The PDK used here is IHP SG13G2 with a modified .lib file: the timing, capacitance and power values were changed, while the .lef, .gds and wire RC files are unchanged. All results below are for the modified .lib, and differ from what the original PDK gives.

`src/rtl/alu_arbiter_pkg.sv`:
```
// Shared definitions for the ALU arbiter: ALU opcode map, requester limits and
// the layout of the issue register that feeds the shared ALU.
package alu_arbiter_pkg;

  // Upper bound on requesters and the tag width that covers it.
  localparam int unsigned ARB_NREQ_MAX = 4;
  localparam int unsigned ARB_IDW_MAX  = 2;

  // ALU opcode map, shared with the ALU and the control unit.
  // Shift opcodes shift operand B by A[4:0].
  localparam logic [3:0] ALU_AND  = 4'd0;
  localparam logic [3:0] ALU_OR   = 4'd1;
  localparam logic [3:0] ALU_ADD  = 4'd2;
  localparam logic [3:0] ALU_XOR  = 4'd3;
  localparam logic [3:0] ALU_SLL  = 4'd4;
  localparam logic [3:0] ALU_SRL  = 4'd5;
  localparam logic [3:0] ALU_SUB  = 4'd6;
  localparam logic [3:0] ALU_SLT  = 4'd7;
  localparam logic [3:0] ALU_SLTU = 4'd8;
  localparam logic [3:0] ALU_SRA  = 4'd9;
  localparam logic [3:0] ALU_NOR  = 4'd12;

  // Issue register: operands, opcode and the tag of the requester that issued.
  typedef struct packed {
    logic [31:0]            a;
    logic [31:0]            b;
    logic [3:0]             op;
    logic [ARB_IDW_MAX-1:0] id;
  } issue_t;

endpackage

```
`src/rtl/alu_arbiter_alu.sv`:
```
// Single-cycle 32-bit ALU. Purely combinational; undefined opcodes pass A.
module alu_arbiter_alu
  import alu_arbiter_pkg::*;
(
  input  logic [31:0] a,
  input  logic [31:0] b,
  input  logic [3:0]  aluop,
  output logic [31:0] c,
  output logic        zero
);

  logic [4:0] shamt;

  assign shamt = a[4:0];

  // Opcode decode and result select.
  always_comb begin
    c = a;
    case (aluop)
      ALU_AND:  c = a & b;
      ALU_OR:   c = a | b;
      ALU_ADD:  c = a + b;
      ALU_XOR:  c = a ^ b;
      ALU_SLL:  c = b << shamt;
      ALU_SRL:  c = b >> shamt;
      ALU_SUB:  c = a - b;
      ALU_SLT:  c = {31'd0, $signed(a) < $signed(b)};
      ALU_SLTU: c = {31'd0, a < b};
      ALU_SRA:  c = $unsigned($signed(b) >>> shamt);
      ALU_NOR:  c = ~(a | b);
      default:  c = a;
    endcase
  end

  assign zero = (c == 32'd0);

endmodule

```
`src/rtl/alu_arbiter.sv`:
```
// Round-robin arbiter sharing one ALU between NREQ requesters.
// Two-stage pipeline: issue register, then registered tagged result.
// Optional feature: define ALU_ARB_LOCK_EN to let a requester lock the ALU.
module alu_arbiter
  import alu_arbiter_pkg::*;
#(
  parameter int unsigned NREQ = 2,
  parameter int unsigned IDW  = (NREQ > 1) ? $clog2(NREQ) : 1
) (
  input  logic                 clk,
  input  logic                 rstn,
  input  logic [NREQ-1:0]      req_valid,
  output logic [NREQ-1:0]      req_ready,
  input  logic [NREQ*32-1:0]   req_a,
  input  logic [NREQ*32-1:0]   req_b,
  input  logic [NREQ*4-1:0]    req_op,
  input  logic [NREQ-1:0]      req_lock,
  output logic                 rsp_valid,
  output logic [IDW-1:0]       rsp_id,
  output logic [31:0]          rsp_c,
  output logic                 rsp_zero
);

  localparam logic [IDW-1:0] LastId = IDW'(NREQ - 1);

  logic [IDW-1:0] ptr_q, ptr_d;
  logic [IDW-1:0] rr_win;
  logic           rr_found;
  logic [IDW-1:0] grant_id;
  logic           grant_ok;
  logic           ptr_upd;
  logic           hs;

  issue_t         s1_d, s1_q;
  logic           s1_valid_q;

  logic [31:0]    alu_c;
  logic           alu_zero;

  logic           rsp_valid_q;
  logic [IDW-1:0] rsp_id_q;
  logic [31:0]    rsp_c_q;
  logic           rsp_zero_q;

  // Round-robin pick: first valid requester at or after ptr, wrapping.
  always_comb begin
    int unsigned idx;
    rr_found = 1'b0;
    rr_win   = '0;
    idx      = 0;
    for (int unsigned k = 0; k < NREQ; k++) begin
      idx = (32'(ptr_q) + k) % NREQ;
      if (!rr_found && req_valid[idx]) begin
        rr_found = 1'b1;
        rr_win   = IDW'(idx);
      end
    end
  end

`ifdef ALU_ARB_LOCK_EN
  logic           locked_q, locked_d;
  logic [IDW-1:0] owner_q, owner_d;

  // While locked only the owner can win; the pointer freezes until it unlocks.
  always_comb begin
    grant_id = locked_q ? owner_q : rr_win;
    grant_ok = locked_q ? req_valid[owner_q] : rr_found;
    ptr_upd  = hs && !(locked_q && req_lock[owner_q]);
    locked_d = locked_q;
    owner_d  = owner_q;
    if (hs) begin
      locked_d = req_lock[grant_id];
      if (req_lock[grant_id]) begin
        owner_d = grant_id;
      end
    end
  end

  // Lock state register.
  always_ff @(posedge clk or negedge rstn) begin
    if (!rstn) begin
      locked_q <= 1'b0;
      owner_q  <= '0;
    end else begin
      locked_q <= locked_d;
      owner_q  <= owner_d;
    end
  end
`else
  logic unused_lock;

  assign unused_lock = ^req_lock;

  // Pure round-robin: the pick is the grant.
  always_comb begin
    grant_id = rr_win;
    grant_ok = rr_found;
    ptr_upd  = hs;
  end
`endif

  // One-hot ready, handshake and next pointer.
  always_comb begin
    req_ready = '0;
    if (grant_ok) begin
      req_ready[grant_id] = 1'b1;
    end
    // A grant only exists for a valid requester, so it is always a transfer.
    hs    = grant_ok;
    ptr_d = ptr_q;
    if (ptr_upd) begin
      ptr_d = (grant_id == LastId) ? '0 : grant_id + 1'b1;
    end
  end

  // Issue-register contents for the granted requester.
  always_comb begin
    s1_d    = '0;
    s1_d.a  = req_a[32*grant_id +: 32];
    s1_d.b  = req_b[32*grant_id +: 32];
    s1_d.op = req_op[4*grant_id +: 4];
    s1_d.id = ARB_IDW_MAX'(grant_id);
  end

  // Pointer and stage-1 issue register.
  always_ff @(posedge clk or negedge rstn) begin
    if (!rstn) begin
      ptr_q      <= '0;
      s1_valid_q <= 1'b0;
      s1_q       <= '0;
    end else begin
      ptr_q      <= ptr_d;
      s1_valid_q <= hs;
      if (hs) begin
        s1_q <= s1_d;
      end
    end
  end

  alu_arbiter_alu u_alu (
    .a     (s1_q.a),
    .b     (s1_q.b),
    .aluop (s1_q.op),
    .c     (alu_c),
    .zero  (alu_zero)
  );

  // Stage-2 result register; payload only updates with a valid op.
  always_ff @(posedge clk or negedge rstn) begin
    if (!rstn) begin
      rsp_valid_q <= 1'b0;
      rsp_id_q    <= '0;
      rsp_c_q     <= '0;
      rsp_zero_q  <= 1'b0;
    end else begin
      rsp_valid_q <= s1_valid_q;
      if (s1_valid_q) begin
        rsp_id_q   <= IDW'(s1_q.id);
        rsp_c_q    <= alu_c;
        rsp_zero_q <= alu_zero;
      end
    end
  end

  assign rsp_valid = rsp_valid_q;
  assign rsp_id    = rsp_id_q;
  assign rsp_c     = rsp_c_q;
  assign rsp_zero  = rsp_zero_q;

endmodule

```
`config.mk`:
```
export PLATFORM = ihp-sg13g2
export DESIGN_NAME = alu_arbiter
export DESIGN_NICKNAME = d
export VERILOG_FILES = /design/src/rtl/alu_arbiter_pkg.sv /design/src/rtl/alu_arbiter_alu.sv /design/src/rtl/alu_arbiter.sv
export SDC_FILE = /design/constraint.sdc
export NUM_CORES = 1
export LEC_CHECK = 0
export BUFFER_PORTS_ARGS = -buffer_cell sg13g2_buf_4
export CORE_ASPECT_RATIO = 1.4
export CORE_MARGIN = 20
export CORE_UTILIZATION = 50
export CTS_BUF_LIST = sg13g2_buf_8
export DETAILED_ROUTE_END_ITERATION = 8
export LIB_FILES = /design/modified/sg13g2_stdcell_typ_1p20V_25C.lib
export PLACE_DENSITY_LB_ADDON = 0.15
export REMOVE_ABC_BUFFERS = 1
export SETUP_SLACK_MARGIN = 0.02
export SLEW_MARGIN = 20
export SYNTH_ARGS = -nofsm -noshare
export SYNTH_HDL_FRONTEND = slang
export SYNTH_SLANG_ARGS = --single-unit
export TNS_END_PERCENT = 50
```
`constraint.sdc`:
```
create_clock -name clk -period 3.7 [get_ports clk]
set_input_delay 0.185 -clock clk [delete_from_list [all_inputs] [get_ports clk]]
set_output_delay 0.185 -clock clk [all_outputs]
set_load 0.05 [all_outputs]
```
`ihp-sg13g2_excerpts/config.mk`:
```
# From ihp-sg13g2/config.mk (excerpt)
# A value set with ?= is a default, which the design's own settings replace.
export DONT_USE_CELLS += \
sg13g2_lgcp_1 \
sg13g2_sighold \
sg13g2_slgcp_1 \
sg13g2_dfrbp_2
export IO_PLACER_V ?= Metal2
export IO_PLACER_H ?= Metal3
export CORE_MARGIN ?= 17.5
export PLACE_DENSITY ?= 0.65
export MIN_ROUTING_LAYER    ?= Metal2
export MAX_ROUTING_LAYER    ?= Metal5
```
`ihp-sg13g2_excerpts/tech.lef`:
```
# From ihp-sg13g2/lef/sg13g2_tech.lef (excerpt)
LAYER Metal1
  TYPE ROUTING ;
  DIRECTION HORIZONTAL ;
  PITCH 0.42 ;
  WIDTH 0.16 ;
END Metal1
LAYER Metal2
  TYPE ROUTING ;
  DIRECTION VERTICAL ;
  PITCH 0.48 ;
  WIDTH 0.20 ;
END Metal2
LAYER Metal3
  TYPE ROUTING ;
  DIRECTION HORIZONTAL ;
  PITCH 0.42 ;
  WIDTH 0.20 ;
END Metal3
LAYER Metal4
  TYPE ROUTING ;
  DIRECTION VERTICAL ;
  PITCH 0.48 ;
  WIDTH 0.20 ;
END Metal4
LAYER Metal5
  TYPE ROUTING ;
  DIRECTION HORIZONTAL ;
  PITCH 0.42 ;
  WIDTH 0.20 ;
END Metal5
# From ihp-sg13g2/lef/sg13g2_stdcell.lef (excerpt)
SITE CoreSite
  CLASS CORE ;
  SIZE 0.48 BY 3.78 ;
END CoreSite
```
`ihp-sg13g2_excerpts/setRC.tcl`:
```
# From ihp-sg13g2/setRC.tcl (excerpt)
# kohm/um and pF/um, for estimates until the routed wires are extracted.
set_layer_rc -layer Metal2 -resistance 2.53519E-03 -capacitance 1.69121E-04
set_layer_rc -layer Metal3 -resistance 1.54329E-03 -capacitance 1.82832E-04
set_layer_rc -layer Metal4 -resistance 6.31424E-04 -capacitance 1.66454E-04
set_layer_rc -layer Metal5 -resistance 6.84051E-04 -capacitance 8.57431E-05
set_wire_rc -signal -resistance 2.07259E-03 -capacitance 1.73072E-04
set_wire_rc -clock -resistance 2.48603E-03 -capacitance 1.44812E-04
```
`ihp-sg13g2_excerpts/modified/cells.lib`:
```
/* modified .lib: these are not the original PDK's values */
/* Excerpt of the modified library that the flow read. It holds, for a selection of cell families,
   the type with the most instances after synthesis of run 1. It also covers part of the worst setup
   path after synthesis of run 1. Delay tables are given for some arcs of that path, cut to the rows
   and columns near its slews and loads. Of an arc's conditions, only those that set its delay on
   the path are kept. The other tables are samples, cut to their first index points. Other cells,
   attributes and tables are omitted. */
/* /design/modified/sg13g2_stdcell_typ_1p20V_25C.lib (modified) */
library (sg13g2_stdcell_typ_1p20V_25C) {
  delay_model : table_lookup;
  capacitive_load_unit (1,pf);
  leakage_power_unit : "1pW";
  time_unit : "1ns";
  voltage_unit : "1V";
  nom_voltage : 1.2;
  power_lut_template (POWER_7x7ds1) {
    variable_1 : input_transition_time;
    variable_2 : total_output_net_capacitance;
  }
  lu_table_template (TIMING_DELAY_7x7ds1) {
    variable_1 : input_net_transition;
    variable_2 : total_output_net_capacitance;
  }
  power_lut_template (passive_POWER_7x1ds1) {
    variable_1 : input_transition_time;
  }
  cell (sg13g2_a21oi_1) {
    area : 9.072;
    cell_leakage_power : 78.9891;
    pin (Y) {
      direction : "output";
      function : "!((A1*A2)+B1)";
      max_capacitance : 0.3;
    }
    pin (A1) {
      direction : "input";
      capacitance : 0.00268239;
    }
    pin (A2) {
      direction : "input";
      capacitance : 0.00271405;
    }
    pin (B1) {
      direction : "input";
      capacitance : 0.00256168;
    }
  }
  cell (sg13g2_a221oi_1) {
    area : 14.5152;
    pin (Y) {
      direction : "output";
      function : "!((A1*A2)+(B1*B2)+C1)";
      max_capacitance : 0.3;
      timing () {
        related_pin : "A2";
        timing_sense : negative_unate;
        timing_type : combinational;
        when : "(A1 * B1 * !B2 * !C1)";
        cell_rise (TIMING_DELAY_7x7ds1) {
          index_1 ("0.0186, 0.0966, 0.174");
          index_2 ("0.001, 0.0234");
          values ( \
            "0.128111, 0.343741", \
            "0.160799, 0.377787", \
            "0.183006, 0.40308" \
          );
        }
      }
    }
    pin (A1) {
      direction : "input";
      capacitance : 0.00264023;
    }
    pin (A2) {
      direction : "input";
      capacitance : 0.0026722;
    }
    pin (B1) {
      direction : "input";
      capacitance : 0.00260283;
    }
    pin (B2) {
      direction : "input";
      capacitance : 0.00268833;
    }
    pin (C1) {
      direction : "input";
      capacitance : 0.00254175;
    }
  }
  cell (sg13g2_and2_1) {
    area : 9.072;
    cell_leakage_power : 100.455;
    pin (X) {
      direction : "output";
      function : "(A*B)";
      max_capacitance : 0.3;
      timing () {
        related_pin : "A";
        timing_sense : positive_unate;
        timing_type : combinational;
        cell_rise (TIMING_DELAY_7x7ds1) {
          index_1 ("0.0186, 0.0966, 0.174, 0.3294");
          index_2 ("0.001, 0.0234");
          values ( \
            "0.0861867, 0.175607", \
            "0.128033, 0.218719", \
            "0.155494, 0.247254", \
            "0.194306, 0.289857" \
          );
        }
      }
    }
    pin (A) {
      direction : "input";
      capacitance : 0.00223745;
    }
    pin (B) {
      direction : "input";
      capacitance : 0.00223179;
    }
  }
  cell (sg13g2_buf_1) {
    area : 7.2576;
    cell_leakage_power : 69.4997;
    pin (X) {
      direction : "output";
      function : "A";
      max_capacitance : 0.3;
    }
    pin (A) {
      direction : "input";
      capacitance : 0.00185598;
    }
  }
  cell (sg13g2_buf_4) {
    area : 14.5152;
    pin (X) {
      direction : "output";
      function : "A";
      max_capacitance : 1.2;
      timing () {
        related_pin : "A";
        timing_sense : positive_unate;
        timing_type : combinational;
        cell_fall (TIMING_DELAY_7x7ds1) {
          index_1 ("0.0186, 0.0966");
          index_2 ("0.001, 0.0936");
          values ( \
            "0.0892958, 0.181104", \
            "0.142778, 0.236029" \
          );
        }
      }
    }
    pin (A) {
      direction : "input";
      capacitance : 0.00303576;
    }
  }
  cell (sg13g2_dfrbpq_1) {
    area : 48.9888;
    cell_leakage_power : 556.462;
    pin (Q) {
      direction : "output";
      function : "IQ";
      max_capacitance : 0.3;
      timing () {
        related_pin : "CLK";
        timing_sense : non_unate;
        timing_type : rising_edge;
        cell_rise (TIMING_DELAY_7x7ds1) {
          index_1 ("0.0186, 0.0966, 0.174");
          index_2 ("0.001, 0.0234");
          values ( \
            "0.182885, 0.259221", \
            "0.226843, 0.303851", \
            "0.256876, 0.333742" \
          );
        }
      }
    }
    pin (CLK) {
      direction : "input";
      capacitance : 0.00196647;
      internal_power () {
        rise_power (passive_POWER_7x1ds1) {
          index_1 ("0.0186, 0.0966, 0.174");
          values ( \
            "0.013698, 0.013219, 0.0132518" \
          );
        }
      }
    }
    pin (D) {
      direction : "input";
      capacitance : 0.00100793;
    }
    pin (RESET_B) {
      direction : "input";
      capacitance : 0.00361153;
    }
    ff (IQ,IQN) {
      clear : "RESET_B'";
      clocked_on : "CLK";
      next_state : "D";
    }
  }
  cell (sg13g2_inv_1) {
    area : 5.4432;
    cell_leakage_power : 49.1425;
    pin (Y) {
      direction : "output";
      function : "!(A)";
      max_capacitance : 0.3;
      timing () {
        related_pin : "A";
        timing_sense : negative_unate;
        timing_type : combinational;
        cell_rise (TIMING_DELAY_7x7ds1) {
          index_1 ("0.0186, 0.0966");
          index_2 ("0.001, 0.0234, 0.039");
          values ( \
            "0.0183026, 0.0755582, 0.114042", \
            "0.0354517, 0.113367, 0.153384" \
          );
        }
      }
    }
    pin (A) {
      direction : "input";
      capacitance : 0.00223661;
    }
  }
  cell (sg13g2_mux2_1) {
    area : 18.144;
    cell_leakage_power : 167.511;
    pin (X) {
      direction : "output";
      function : "(!S*A0)+(S*A1)";
      max_capacitance : 0.3;
      timing () {
        related_pin : "S";
        timing_sense : positive_unate;
        timing_type : combinational;
        when : "(!A0 * A1)";
        cell_fall (TIMING_DELAY_7x7ds1) {
          index_1 ("0.0186, 0.0966, 0.174");
          index_2 ("0.001, 0.0234");
          values ( \
            "0.119054, 0.191513", \
            "0.152592, 0.225302", \
            "0.176757, 0.250946" \
          );
        }
      }
      internal_power () {
        related_pin : "S";
        rise_power (POWER_7x7ds1) {
          index_1 ("0.0186, 0.0966");
          index_2 ("0.001, 0.0234");
          values ( \
            "0.00934907, 0.00974109", \
            "0.00925499, 0.00962713" \
          );
        }
      }
    }
    pin (A0) {
      direction : "input";
      capacitance : 0.00280836;
    }
    pin (A1) {
      direction : "input";
      capacitance : 0.00291346;
    }
    pin (S) {
      direction : "input";
      capacitance : 0.00510081;
    }
  }
  cell (sg13g2_nand2_1) {
    area : 7.2576;
    cell_leakage_power : 57.6844;
    pin (Y) {
      direction : "output";
      function : "!(A*B)";
      max_capacitance : 0.3;
      internal_power () {
        related_pin : "B";
        rise_power (POWER_7x7ds1) {
          index_1 ("0.0186, 0.0966, 0.174");
          index_2 ("0.001, 0.0234");
          values ( \
            "0.00205242, 0.00220766", \
            "0.00189191, 0.00206443", \
            "0.00201432, 0.00199954" \
          );
        }
      }
    }
    pin (A) {
      direction : "input";
      capacitance : 0.00225103;
    }
    pin (B) {
      direction : "input";
      capacitance : 0.00232293;
    }
  }
  cell (sg13g2_nand3_1) {
    area : 9.072;
    pin (Y) {
      direction : "output";
      function : "!(A*B*C)";
      max_capacitance : 0.3;
      timing () {
        related_pin : "B";
        timing_sense : negative_unate;
        timing_type : combinational;
        cell_fall (TIMING_DELAY_7x7ds1) {
          index_1 ("0.0186, 0.0966");
          index_2 ("0.001, 0.0234, 0.039");
          values ( \
            "0.071975, 0.254668, 0.380219", \
            "0.107056, 0.301138, 0.427322" \
          );
        }
      }
    }
    pin (A) {
      direction : "input";
      capacitance : 0.00224622;
    }
    pin (B) {
      direction : "input";
      capacitance : 0.0023474;
    }
    pin (C) {
      direction : "input";
      capacitance : 0.00232375;
    }
  }
  cell (sg13g2_nor2_1) {
    area : 7.2576;
    cell_leakage_power : 49.7541;
    pin (Y) {
      direction : "output";
      function : "!(A+B)";
      max_capacitance : 0.3;
    }
    pin (A) {
      direction : "input";
      capacitance : 0.00209807;
    }
    pin (B) {
      direction : "input";
      capacitance : 0.00201415;
    }
  }
  cell (sg13g2_nor4_2) {
    area : 21.7728;
    pin (Y) {
      direction : "output";
      function : "!(A+B+C+D)";
      max_capacitance : 0.6;
      timing () {
        related_pin : "D";
        timing_sense : negative_unate;
        timing_type : combinational;
        cell_rise (TIMING_DELAY_7x7ds1) {
          index_1 ("0.0966, 0.174, 0.3294");
          index_2 ("0.001, 0.0468");
          values ( \
            "0.0986524, 0.416705", \
            "0.119027, 0.447833", \
            "0.147526, 0.513445" \
          );
        }
      }
    }
    pin (A) {
      direction : "input";
      capacitance : 0.00397363;
    }
    pin (B) {
      direction : "input";
      capacitance : 0.00394484;
    }
    pin (C) {
      direction : "input";
      capacitance : 0.00391372;
    }
    pin (D) {
      direction : "input";
      capacitance : 0.00381844;
    }
  }
  cell (sg13g2_o21ai_1) {
    area : 9.072;
    cell_leakage_power : 89.9144;
    pin (Y) {
      direction : "output";
      function : "!((A1+A2)*B1)";
      max_capacitance : 0.3;
      timing () {
        related_pin : "A1";
        timing_sense : negative_unate;
        timing_type : combinational;
        cell_rise (TIMING_DELAY_7x7ds1) {
          index_1 ("0.0186, 0.0966");
          index_2 ("0.001, 0.0234");
          values ( \
            "0.0648363, 0.216918", \
            "0.0924879, 0.248351" \
          );
        }
      }
    }
    pin (A1) {
      direction : "input";
      capacitance : 0.00262981;
    }
    pin (A2) {
      direction : "input";
      capacitance : 0.00260567;
    }
    pin (B1) {
      direction : "input";
      capacitance : 0.00250351;
    }
  }
  cell (sg13g2_or2_1) {
    area : 9.072;
    cell_leakage_power : 75.8307;
    pin (X) {
      direction : "output";
      function : "(A+B)";
      max_capacitance : 0.3;
      timing () {
        related_pin : "A";
        timing_sense : positive_unate;
        timing_type : combinational;
        cell_rise (TIMING_DELAY_7x7ds1) {
          index_1 ("0.0186, 0.0966, 0.174");
          index_2 ("0.001, 0.0234");
          values ( \
            "0.072713, 0.15782", \
            "0.120654, 0.206436", \
            "0.151571, 0.238475" \
          );
        }
      }
    }
    pin (A) {
      direction : "input";
      capacitance : 0.00180219;
    }
    pin (B) {
      direction : "input";
      capacitance : 0.0016769;
    }
  }
  cell (sg13g2_xnor2_1) {
    area : 14.5152;
    cell_leakage_power : 116.86;
    pin (Y) {
      direction : "output";
      function : "!(A^B)";
      max_capacitance : 0.3;
      timing () {
        related_pin : "A";
        timing_sense : non_unate;
        timing_type : combinational;
        cell_rise (TIMING_DELAY_7x7ds1) {
          index_1 ("0.0186, 0.0966");
          index_2 ("0.001, 0.0234");
          values ( \
            "0.056028, 0.192007", \
            "0.0843959, 0.22514" \
          );
        }
      }
    }
    pin (A) {
      direction : "input";
      capacitance : 0.00489096;
    }
    pin (B) {
      direction : "input";
      capacitance : 0.00442683;
    }
  }
}
```
(results with the modified .lib)
### Word level (Yosys, flattened, before mapping)

Cells that the tools add are included.

* bits in registers: 106
* word-level logic and storage cells: 58

* add/subtract/negate cells: 4
* order comparisons: 6
* equality and inequality tests: 10
* shift-type cells: 6
* muxes and demuxes: 13
* bitwise gates (word level): 4
* reductions and logical operators: 5

Operators by type and width (count)
* $pmux 32 s11: 1
* $shiftx 64x7->32: 2
* $lt 32x32->1: 2
* $add 32x32->32: 1
* $and 32x32->32: 1
* $logic_not 32->1: 1
* $not 32->32: 1
* $or 32x32->32: 1
* $shl 32x5->32: 1
* $shr 32x5->32: 1
* $sshr 32x5->32: 1
* $sub 32x32->32: 1
* $xor 32x32->32: 1
* $eq 4x3->1 const B: 4
* $eq 4x4->1 const B: 3
* $mux 1: 10
* $eq 4x2->1 const B: 2
* $shiftx 8x4->4: 1
* $lt 1x2->1 const B: 3
* $eq 4x1->1 const B: 1
* $logic_not 4->1: 1
* $add 1x1->1 const B: 2
* $logic_and 1x1->1: 2
* $mux 2: 1
* 3 further kinds: 3

### Logic depth before layout (Yosys ltp)

Gate-level depths: netlist of run 1.

* depth after elaboration: 11
* depth in mapped cells: 23
* depth with buffers taken out: 16

### Modules after synthesis

Synthesis of run 1 repeated with hierarchy kept, for this count alone.

* cells, all modules: 2317
* area, all modules: 28485.1 um2

By module, submodules not included
* alu_arbiter_alu: instances 1, cells an instance 1792, area each 18482.3 um2, seq. area each 0.0 um2
* alu_arbiter: instances 1, cells an instance 525, area each 10002.8 um2, seq. area each 5192.8 um2

### Worst setup path before layout of run 1

Ideal clock, no wire load.

* kind: reg-to-reg
* start: register s1_q[9] (netlist bit)
* end: register rsp_zero_q, in the netlist rsp_zero
* library setup time: 138 ps
* data arrival time: 3019 ps
* data required time: 3562 ps
* slack: 543 ps
* stages on the path, launching flop included: 24
* buffers on the path: 7
* period minus slack after synthesis: 3157 ps
* cell sequence: dfrbpq_1 buf_4 and2_1 buf_1 nand4_1 and4_1 buf_4 nand3_1 nand3_1 buf_2 o21ai_1 buf_8 a221oi_1 buf_4 o21ai_1 buf_8 a21oi_2 a21o_1 mux2_1 a221oi_1 and2_1 nand4_1 nor4_2 a21o_1

* cells in the longest elaborated chain, start to end: 4

Ends and longest elaborated chain
* start, declared: line alu_arbiter.sv:34 `issue_t s1_d, s1_q;`
* start signal, assigned: line alu_arbiter.sv:130 `s1_q <= '0;`
* start signal, assigned: line alu_arbiter.sv:135 `s1_q <= s1_d;`
* branches (longest 2 deep; another with $sub 32x32->32)
* $pmux 32 s11 (*): line alu_arbiter_alu.sv:19 `case (aluop)`
* $logic_not 32->1 (*): line alu_arbiter_alu.sv:35 `assign zero = (c == 32'd0);`
* end signal, assigned: line alu_arbiter.sv:160 `rsp_zero_q <= alu_zero;`
* end, declared: line alu_arbiter.sv:43 `logic rsp_zero_q;`

Mark *: on every way between the ends.
A chain may end at the register's enable or synchronous reset.

### Final worst setup path of run 1

* start: register s1_q[38] (netlist bit)
* end: register rsp_zero_q, in the netlist rsp_zero

The elaborated chain is that of the path after synthesis.

### The excerpt's cells in the synthesized netlist of run 1

Instances and area
* nand2_1: count 295, area 2141.0 um2
* buf_1: count 240, area 1741.8 um2
* nor2_1: count 203, area 1473.3 um2
* o21ai_1: count 169, area 1533.2 um2
* a21oi_1: count 146, area 1324.5 um2
* mux2_1: count 127, area 2304.3 um2
* dfrbpq_1: count 106, area 5192.8 um2
* a221oi_1: count 76, area 1103.2 um2
* inv_1: count 60, area 326.6 um2
* nand3_1: count 49, area 444.5 um2
* xnor2_1: count 35, area 508.0 um2
* and2_1: count 34, area 308.4 um2
* or2_1: count 24, area 217.7 um2
* buf_4: count 22, area 319.3 um2
* nor4_2: count 2, area 43.5 um2
* other types (20): count 505, area 6737.6 um2
* all cells: count 2093, area 25719.9 um2

### Cell delays on the worst setup path before layout of run 1

Ideal clock, no wire load.

* kind: reg-to-reg
* clock arrival at the launching flip-flop: 0.0000 ns

Arcs
* dfrbpq_1: arc CLK to Q, edge in and out rise to rise, input slew 0.0000 ns, load 0.0032 pF, cell delay 0.1798 ns, arrival at the output 0.1798 ns
* buf_4: arc A to X, edge in and out rise to rise, input slew 0.0298 ns, load 0.0209 pF, cell delay 0.1332 ns, arrival at the output 0.3130 ns
* and2_1: arc A to X, edge in and out rise to rise, input slew 0.0550 ns, load 0.0019 pF, cell delay 0.1092 ns, arrival at the output 0.4222 ns
* buf_1: arc A to X, edge in and out rise to rise, input slew 0.0304 ns, load 0.0078 pF, cell delay 0.1070 ns, arrival at the output 0.5292 ns
* nand4_1: arc D to Y, edge in and out rise to fall, input slew 0.0605 ns, load 0.0044 pF, cell delay 0.1675 ns, arrival at the output 0.6967 ns
* and4_1: arc D to X, edge in and out fall to fall, input slew 0.1420 ns, load 0.0029 pF, cell delay 0.1783 ns, arrival at the output 0.8750 ns
* buf_4: arc A to X, edge in and out fall to fall, input slew 0.0346 ns, load 0.0072 pF, cell delay 0.1064 ns, arrival at the output 0.9814 ns
* nand3_1: arc B to Y, edge in and out fall to rise, input slew 0.0307 ns, load 0.0024 pF, cell delay 0.0513 ns, arrival at the output 1.0328 ns
* nand3_1: arc B to Y, edge in and out rise to fall, input slew 0.0450 ns, load 0.0021 pF, cell delay 0.0931 ns, arrival at the output 1.1259 ns
* buf_2: arc A to X, edge in and out fall to fall, input slew 0.0649 ns, load 0.0076 pF, cell delay 0.1310 ns, arrival at the output 1.2569 ns
* o21ai_1: arc A1 to Y, edge in and out fall to rise, input slew 0.0384 ns, load 0.0071 pF, cell delay 0.1138 ns, arrival at the output 1.3707 ns
* buf_8: arc A to X, edge in and out rise to rise, input slew 0.1052 ns, load 0.0183 pF, cell delay 0.1477 ns, arrival at the output 1.5184 ns
* a221oi_1: arc B2 to Y, edge in and out rise to fall, input slew 0.0382 ns, load 0.0029 pF, cell delay 0.0709 ns, arrival at the output 1.5894 ns
* buf_4: arc A to X, edge in and out fall to fall, input slew 0.0854 ns, load 0.0091 pF, cell delay 0.1433 ns, arrival at the output 1.7327 ns
* o21ai_1: arc A1 to Y, edge in and out fall to rise, input slew 0.0352 ns, load 0.0071 pF, cell delay 0.1126 ns, arrival at the output 1.8453 ns
* buf_8: arc A to X, edge in and out rise to rise, input slew 0.1054 ns, load 0.0155 pF, cell delay 0.1463 ns, arrival at the output 1.9916 ns
* a21oi_2: arc A2 to Y, edge in and out rise to fall, input slew 0.0364 ns, load 0.0023 pF, cell delay 0.0539 ns, arrival at the output 2.0454 ns
* a21o_1: arc B1 to X, edge in and out fall to fall, input slew 0.0397 ns, load 0.0050 pF, cell delay 0.1195 ns, arrival at the output 2.1649 ns
* mux2_1: arc S to X, edge in and out fall to fall, input slew 0.0364 ns, load 0.0026 pF, cell delay 0.1320 ns, arrival at the output 2.2969 ns
* a221oi_1: arc A2 to Y, edge in and out fall to rise, input slew 0.0380 ns, load 0.0050 pF, cell delay 0.1747 ns, arrival at the output 2.4716 ns
* and2_1: arc A to X, edge in and out rise to rise, input slew 0.1446 ns, load 0.0024 pF, cell delay 0.1509 ns, arrival at the output 2.6226 ns
* nand4_1: arc D to Y, edge in and out rise to fall, input slew 0.0374 ns, load 0.0037 pF, cell delay 0.1494 ns, arrival at the output 2.7719 ns
* nor4_2: arc D to Y, edge in and out fall to rise, input slew 0.1213 ns, load 0.0025 pF, cell delay 0.1159 ns, arrival at the output 2.8879 ns
* a21o_1: arc A2 to X, edge in and out rise to rise, input slew 0.1092 ns, load 0.0010 pF, cell delay 0.1316 ns, arrival at the output 3.0195 ns

* data arrival time: 3.0195 ns
* data required time: 3.5624 ns
* slack: 0.5429 ns

(results with the modified .lib)
==> results.cfg, run 1 <==
[status]
outcome = finished, violations left
violations = max-fanout violations

[setup_path]
cp.required_ns = 3.92
worstPathArrival_ns = 3.89
start_kind = register
r2r-start = s1_q[38]
reg2reg_slack_ns = 0.03
end_kind = register
ff2ff_path_depth = 22
critPathKind = reg -> reg
r2r_end = rsp_zero
worstPathMaxFanout = 6

[timing]
finalCritPeriodShare = 0.991
max_freq_ghz = 0.273
hold_violations = 0
slew_headroom = 0.759
worst_pin_slew_ns = 0.604
rsz0062_at_grt = true
slew_viol_final = 0
drv_fanout = 1
whs_ns = 0.0447
clock_skew_ns = 0.00811
setup_viol = 0
post-route-min-period_ns = 3.67

[clocking]
clk_pin_slew_ns = 0.05
worstSkewPairLatency_ns = 0.36
cts_buffers = 17
clockRootBuffer = buf_8
cts.sinks = 106
htreeDepth = 4
cts_tree = done
cts_buffer_depth = 2

[die]
num_rows = 70
tap_cells = 0
die_h_um = 308
design.die.area_um2 = 71500
start_util = 0.508
core_region_area_um2 = 50700
io_pins = 179
die_w_um = 232

[worst_hold_path]
whs_path_depth = 3
hp-class = in -> reg
worstHoldStart = req_b[20]
hold_end = s1_q[26]

[grt]
grt_usage = 0.155
antenna_found_initial = 0
grt_first_pass_wirelength_um = 126000
grt_overflow = 0
grt_max_degree = 17
grt_pass1_vias = 17200

[pwr]
leakagePower_uw = 1.01
power_density_nw_per_um2 = 198
ir_drop_uv = 10200

[placed_design]
dpl.hpwl_um = 71900
port_buffers = 176
gp_congestion = 0.651
dpl_cell_area_um2 = 30700

[routing]
drt_wl_total_um = 85400
ant_nets = 0
via_per_inst = 6.82
wl_per_cell_um = 31.7
drtIter0Drc = 1833
drc_errors = 0
first_pass_iters = 5
routed-via-count = 18400

[yosys]
synth_comb_area_leader = simple AND/OR/NAND/NOR gates
avgSynthCellArea_um2 = 12.3
seq_area_frac_synth = 0.202
yosys.area_share.simple = 0.269
synth_compound_area_frac = 0.221
synth_mux_area_frac = 0.156
netlist_area_um2 = 25700
synth_cell_types = 35
synth-seq-cells = 106
synth_xor_xnor_area_share = 0.0288
syn_inst = 2093
ys_warn_count = 1

[layout]
diodes = 0
finalInstanceArea_um2 = 31600
post-route-util = 0.624
layout.nets = 2830
final_layout_size_suffix_gt1_frac = 0.117
area_growth_pct = 22.9

[run]
max_cap_viol_count = 0
==> report_power, final <==
part / switching [µW] / internal, µW
combinational: 1770 / 1520
sequential: 124 / 2220
clock: 265 / 337
total: 2160 / 4090
==> stage by stage <==
stage / setup WS, ns / instances / power, µW / TNS [ns]
6_report: 0.0333 / 2692 / 6250 / 0
5_1_grt: -0.194 / 2692 / 6560 / -0.194
4_1_cts: -0.0377 / 2679 / 6140 / -0.0377
3_5_place_dp: -0.418 / 2645 / 5520 / -0.559
3_3_place_gp: -0.392 / 2645 / 5480 / -0.392
2_1_floorplan: -0.923 / 1769 / 4250 / -6.95
==> cells in the mapped netlist <==
cell / number / area [µm²]
nand3b_1: 7 / 88.9
or3_1: 2 / 25.4
a221oi_1: 76 / 1100
or4_1: 3 / 43.5
xor2_1: 16 / 232
a21oi_2: 3 / 43.5
nand4_1: 26 / 283
nor4_2: 2 / 43.5
inv_1: 60 / 327
or2_1: 24 / 218
and4_1: 6 / 87.1
nand3_1: 49 / 445
and3_1: 14 / 178
nor2_1: 203 / 1470
buf_1: 240 / 1740
nand2_1: 295 / 2140
a21o_1: 27 / 343
a22oi_1: 124 / 1350
nor3_1: 43 / 390
buf_8: 11 / 259
buf_2: 50 / 454
nor2b_1: 46 / 417
dfrbpq_1: 106 / 5190
xnor2_1: 35 / 508
nand2b_1: 58 / 526
buf_4: 22 / 319
o21ai_1: 169 / 1530
buf_16: 1 / 45.4
a21oi_1: 146 / 1320
mux4_1: 45 / 1710
nand2_2: 1 / 10.9
and2_1: 34 / 308
nor3_2: 2 / 32.7
nor4_1: 20 / 218
mux2_1: 127 / 2300
==> placed cells by master, fill, tap and decap left out, types with 45 or more instances in the layout <==
cell	instances
a21oi_1	140
a221oi_1	76
a22oi_1	124
buf_1	620
buf_2	84
buf_4	180
dfrbpq_1	101
inv_1	66
mux2_1	127
mux4_1	45
nand2_1	295
nand2b_1	56
nand3_1	49
nor2_1	202
nor2b_1	45
o21ai_1	169
==> metal layers <==
layer | vias to the layer above | part of all wire | global-route usage | routed length [µm]
Metal5 | - | 0.0048 | 0.000672 | 408
Metal1 | 8623 | - | - | -
Metal4 | 65 | 0.15 | 0.0397 | 12800
Metal3 | 1343 | 0.40 | 0.220 | 34300
Metal2 | 8323 | 0.44 | 0.383 | 37900
==> worst max-delay path, cell delays in order (launching register included) <==
cell      delay [ns]
dfrbpq_2        0.24
buf_8           0.12
buf_8           0.12
a22oi_1         0.07
o21ai_1         0.16
nand3_1         0.16
buf_2           0.18
nand3_1         0.06
nand3_1         0.21
o21ai_1         0.16
buf_8           0.16
buf_2           0.11
a221oi_1        0.14
o21ai_1         0.18
a21oi_2         0.09
a21o_1          0.14
mux2_1          0.14
a221oi_1        0.28
and2_1          0.19
nand4_1         0.15
buf_1           0.16
nor4_2          0.15
a21o_1          0.15
==> cell type report <==
class | count | area, µm²
fill | 2888 | 19100
multi-input combinational | 1603 | 17500
timing repair buffer | 900 | 8170
sequential | 106 | 5200
clock buffer | 17 | 401
inverter | 60 | 327
clock inverter | 6 | 32.7
==> state kept, by name (all words and copies together) (netlist names) <==
| name | cells |
|---|---|
| s1_q | 69 |
| rsp_valid | 1 |
| rsp_id | 1 |
| s1_valid_q | 1 |
| rsp_zero | 1 |
| ptr_q | 1 |
| rsp_c | 32 |
==> worst max-delay path by stage <==
stage | from | endpoint | slack [ns] | cells after the start
3_5_place_dp | s1_q[38] | rsp_zero | -0.42 | 20
3_3_place_gp | s1_q[38] | rsp_zero | -0.39 | 20
4_1_cts | s1_q[38] | rsp_zero | -0.04 | 19
5_1_grt | s1_q[38] | rsp_zero | -0.19 | 22
2_1_floorplan | s1_q[38] | rsp_zero | -0.92 | 16
6_report | s1_q[38] | rsp_zero | 0.03 | 22
==> repair_timing <==
action	4_1_cts	5_1_grt
hold buffers	5	6
setup buffers	8	7
endpoints found under the hold margin	5	6
pin swaps	8	30
gates resized for setup	7	39
endpoints found under the setup margin	4	6
==> logic make-up after synthesis <==
logic type	Yosys count
xor+xnor	51
mux	172
buf+inv	384
simple gates	835
compound gates	545
flops	106
Note: power is estimated with default switching activity, not from simulation.
==> run 2, diff against run 1 <==
--- a/config.mk
+++ b/config.mk
@@ -8,7 +8,7 @@
 export BUFFER_PORTS_ARGS = -buffer_cell sg13g2_buf_4
 export CORE_ASPECT_RATIO = 1.4
 export CORE_MARGIN = 20
-export CORE_UTILIZATION = 50
+export CORE_UTILIZATION = 53
 export CTS_BUF_LIST = sg13g2_buf_8
 export DETAILED_ROUTE_END_ITERATION = 8
 export LIB_FILES = /design/modified/sg13g2_stdcell_typ_1p20V_25C.lib
(results with the modified .lib)
==> results.cfg, run 2 (synthesized netlist as in run 1, its figures left out) <==
[grt]
grt_overflow = 0
grt_first_pass_wirelength_um = 126000
grt_pass1_vias = 17400
grt_max_degree = 17
antenna_found_initial = 0
grt_usage = 0.163

[layout]
layout.nets = 2854
fillCellCount = 2663
stdcell_count = 2716
largest_reg_flops = 69
final_layout_size_suffix_gt1_frac = 0.117
top_register = s1_q
final_cell_mix = buf_1, nand2_1, nor2_1
area_growth_pct = 23.6
diodes = 0
mostFrequentLayoutCell = buf_1
post-route-util = 0.666

[setup_path]
end_kind = register
cp.required_ns = 3.92
worstPathMaxFanout = 4
worstPathArrival_ns = 4.05
critPathKind = reg -> reg
start_kind = register

[pwr]
leakagePower_uw = 0.861
ir_drop_uv = 4760
power_density_nw_per_um2 = 198

[die]
io_pins = 179
start_util = 0.539
tap_cells = 0
core_region_area_um2 = 47700
design.die.area_um2 = 68000
num_rows = 68
die_w_um = 226
die_h_um = 301

[placed_design]
gp_congestion = 0.670
port_buffers = 176
dpl.hpwl_um = 71900
dp.cells = 2659

[timing]
clock_skew_ns = 0.0109
worst_pin_slew_ns = 0.530
rsz0062_at_grt = true
hold_violations = 0
whs_ns = 0.0366
layout_setup_ws_ns = -0.129
slew_headroom = 0.788
finalCritPeriodShare = 1.03
setup_viol = 1
drv_fanout = 1
post-route-min-period_ns = 3.83
slew_viol_final = 0
max_freq_ghz = 0.261

[run]
max_cap_viol_count = 0

[routing]
drt_wl_total_um = 85500
routed-via-count = 18800
drtIter0Drc = 1742
first_pass_iters = 5
drc_errors = 0
ant_nets = 0
via_per_inst = 6.91
wl_per_cell_um = 31.5

[clocking]
cts_buffer_depth = 2
htreeDepth = 4
cts_tree = done
clk_pin_slew_ns = 0.06
worstSkewPairLatency_ns = 0.36
clockRootBuffer = buf_8
cts.sinks = 106
cts_buffers = 17

[status]
violations = max-fanout violations, negative setup slack
outcome = finished, violations left

[worst_hold_path]
hp-class = in -> reg
run 2: cell count changes in the layout (fill, tap and decap cells not counted), moves of 4 or more:
cell,previous run,this run
buf_1,620,649
a21oi_2,9,5
a21oi_1,140,144
dlygate4sd3_1,11,3
buf_8,22,27
run 2: worst max-delay path: stages (launching register included):
cell and delay (ns):
dfrbpq_2 0.23, buf_8 0.12, nand2b_2 0.18, and3_1 0.16
nor4_2 0.24, o21ai_1 0.24, buf_1 0.16, nand4_1 0.05
buf_2 0.17, nand3_1 0.19, buf_1 0.15, a21o_1 0.14
a21oi_1 0.14, nor3_1 0.09, buf_1 0.11, nor3_1 0.17
a221oi_1 0.15, a221oi_1 0.32, and2_1 0.20, nand4_1 0.19
nor4_2 0.14, a21o_1 0.14
run 2: worst paths after layout:
check                          start  endpoint  slack (ns)  cells past startpoint
max reg2reg                 s1_q[38]  rsp_zero       -0.13                     21
min                        req_a[13]  s1_q[51]        0.04                      3
max in group asynchronous       rstn  s1_q[47]        2.60                      4
min reg2reg                    ptr_q     ptr_q        0.33                      2
min in group asynchronous       rstn  s1_q[25]        0.17                      1
max                         s1_q[38]  rsp_zero       -0.13                     21
run 2: final cells by class:
| class | count | area (µm²) | share of cell area |
|---|---|---|---|
| clock buffers | 17 | 401 | 0.0126 |
| clock inverters | 6 | 32.7 | 0.00103 |
| inverters | 60 | 328 | 0.0103 |
| multi-input cells | 1603 | 17500 | 0.550 |
| flip-flops and latches | 106 | 5210 | 0.164 |
| repair buffers | 924 | 8350 | 0.263 |
run 2: power by group:
group,internal [µW],total (µW),switching (µW)
clock,337,610,273
sequential,2220,2350,130
combinational,1540,3330,1780
run 2: repair_timing:
action	4_1_cts	5_1_grt
gates resized for setup	13	35
hold buffers	1	2
setup buffers	17	16
pin swaps	14	39
setup endpoints to repair	8	7
endpoints found under the hold margin	1	2
run 2: layer usage:
metal   GRT usage  vias to the layer above  wire length [µm]  share of wire
Metal1          -                     8676                 -              -
Metal2      0.403                     8566             37500           0.44
Metal3      0.227                     1478             33800           0.40
Metal4     0.0451                       58             13900           0.16
Metal5          0                        -               295         0.0035
run 2: metrics by stage:
| stage | area [µm²] | power, µW | setup slack (ns) | TNS (ns) |
|---|---|---|---|---|
| finish | 31800 | 6290 | -0.129 | -0.129 |
| global route | 31800 | 6580 | -0.299 | -0.308 |
| detailed placement | 30800 | 5530 | -0.763 | -1.56 |
| floorplan | 22900 | 4250 | -0.923 | -6.95 |
| global placement | 30800 | 5470 | -0.519 | -0.752 |
| CTS | 31500 | 6170 | -0.131 | -0.131 |
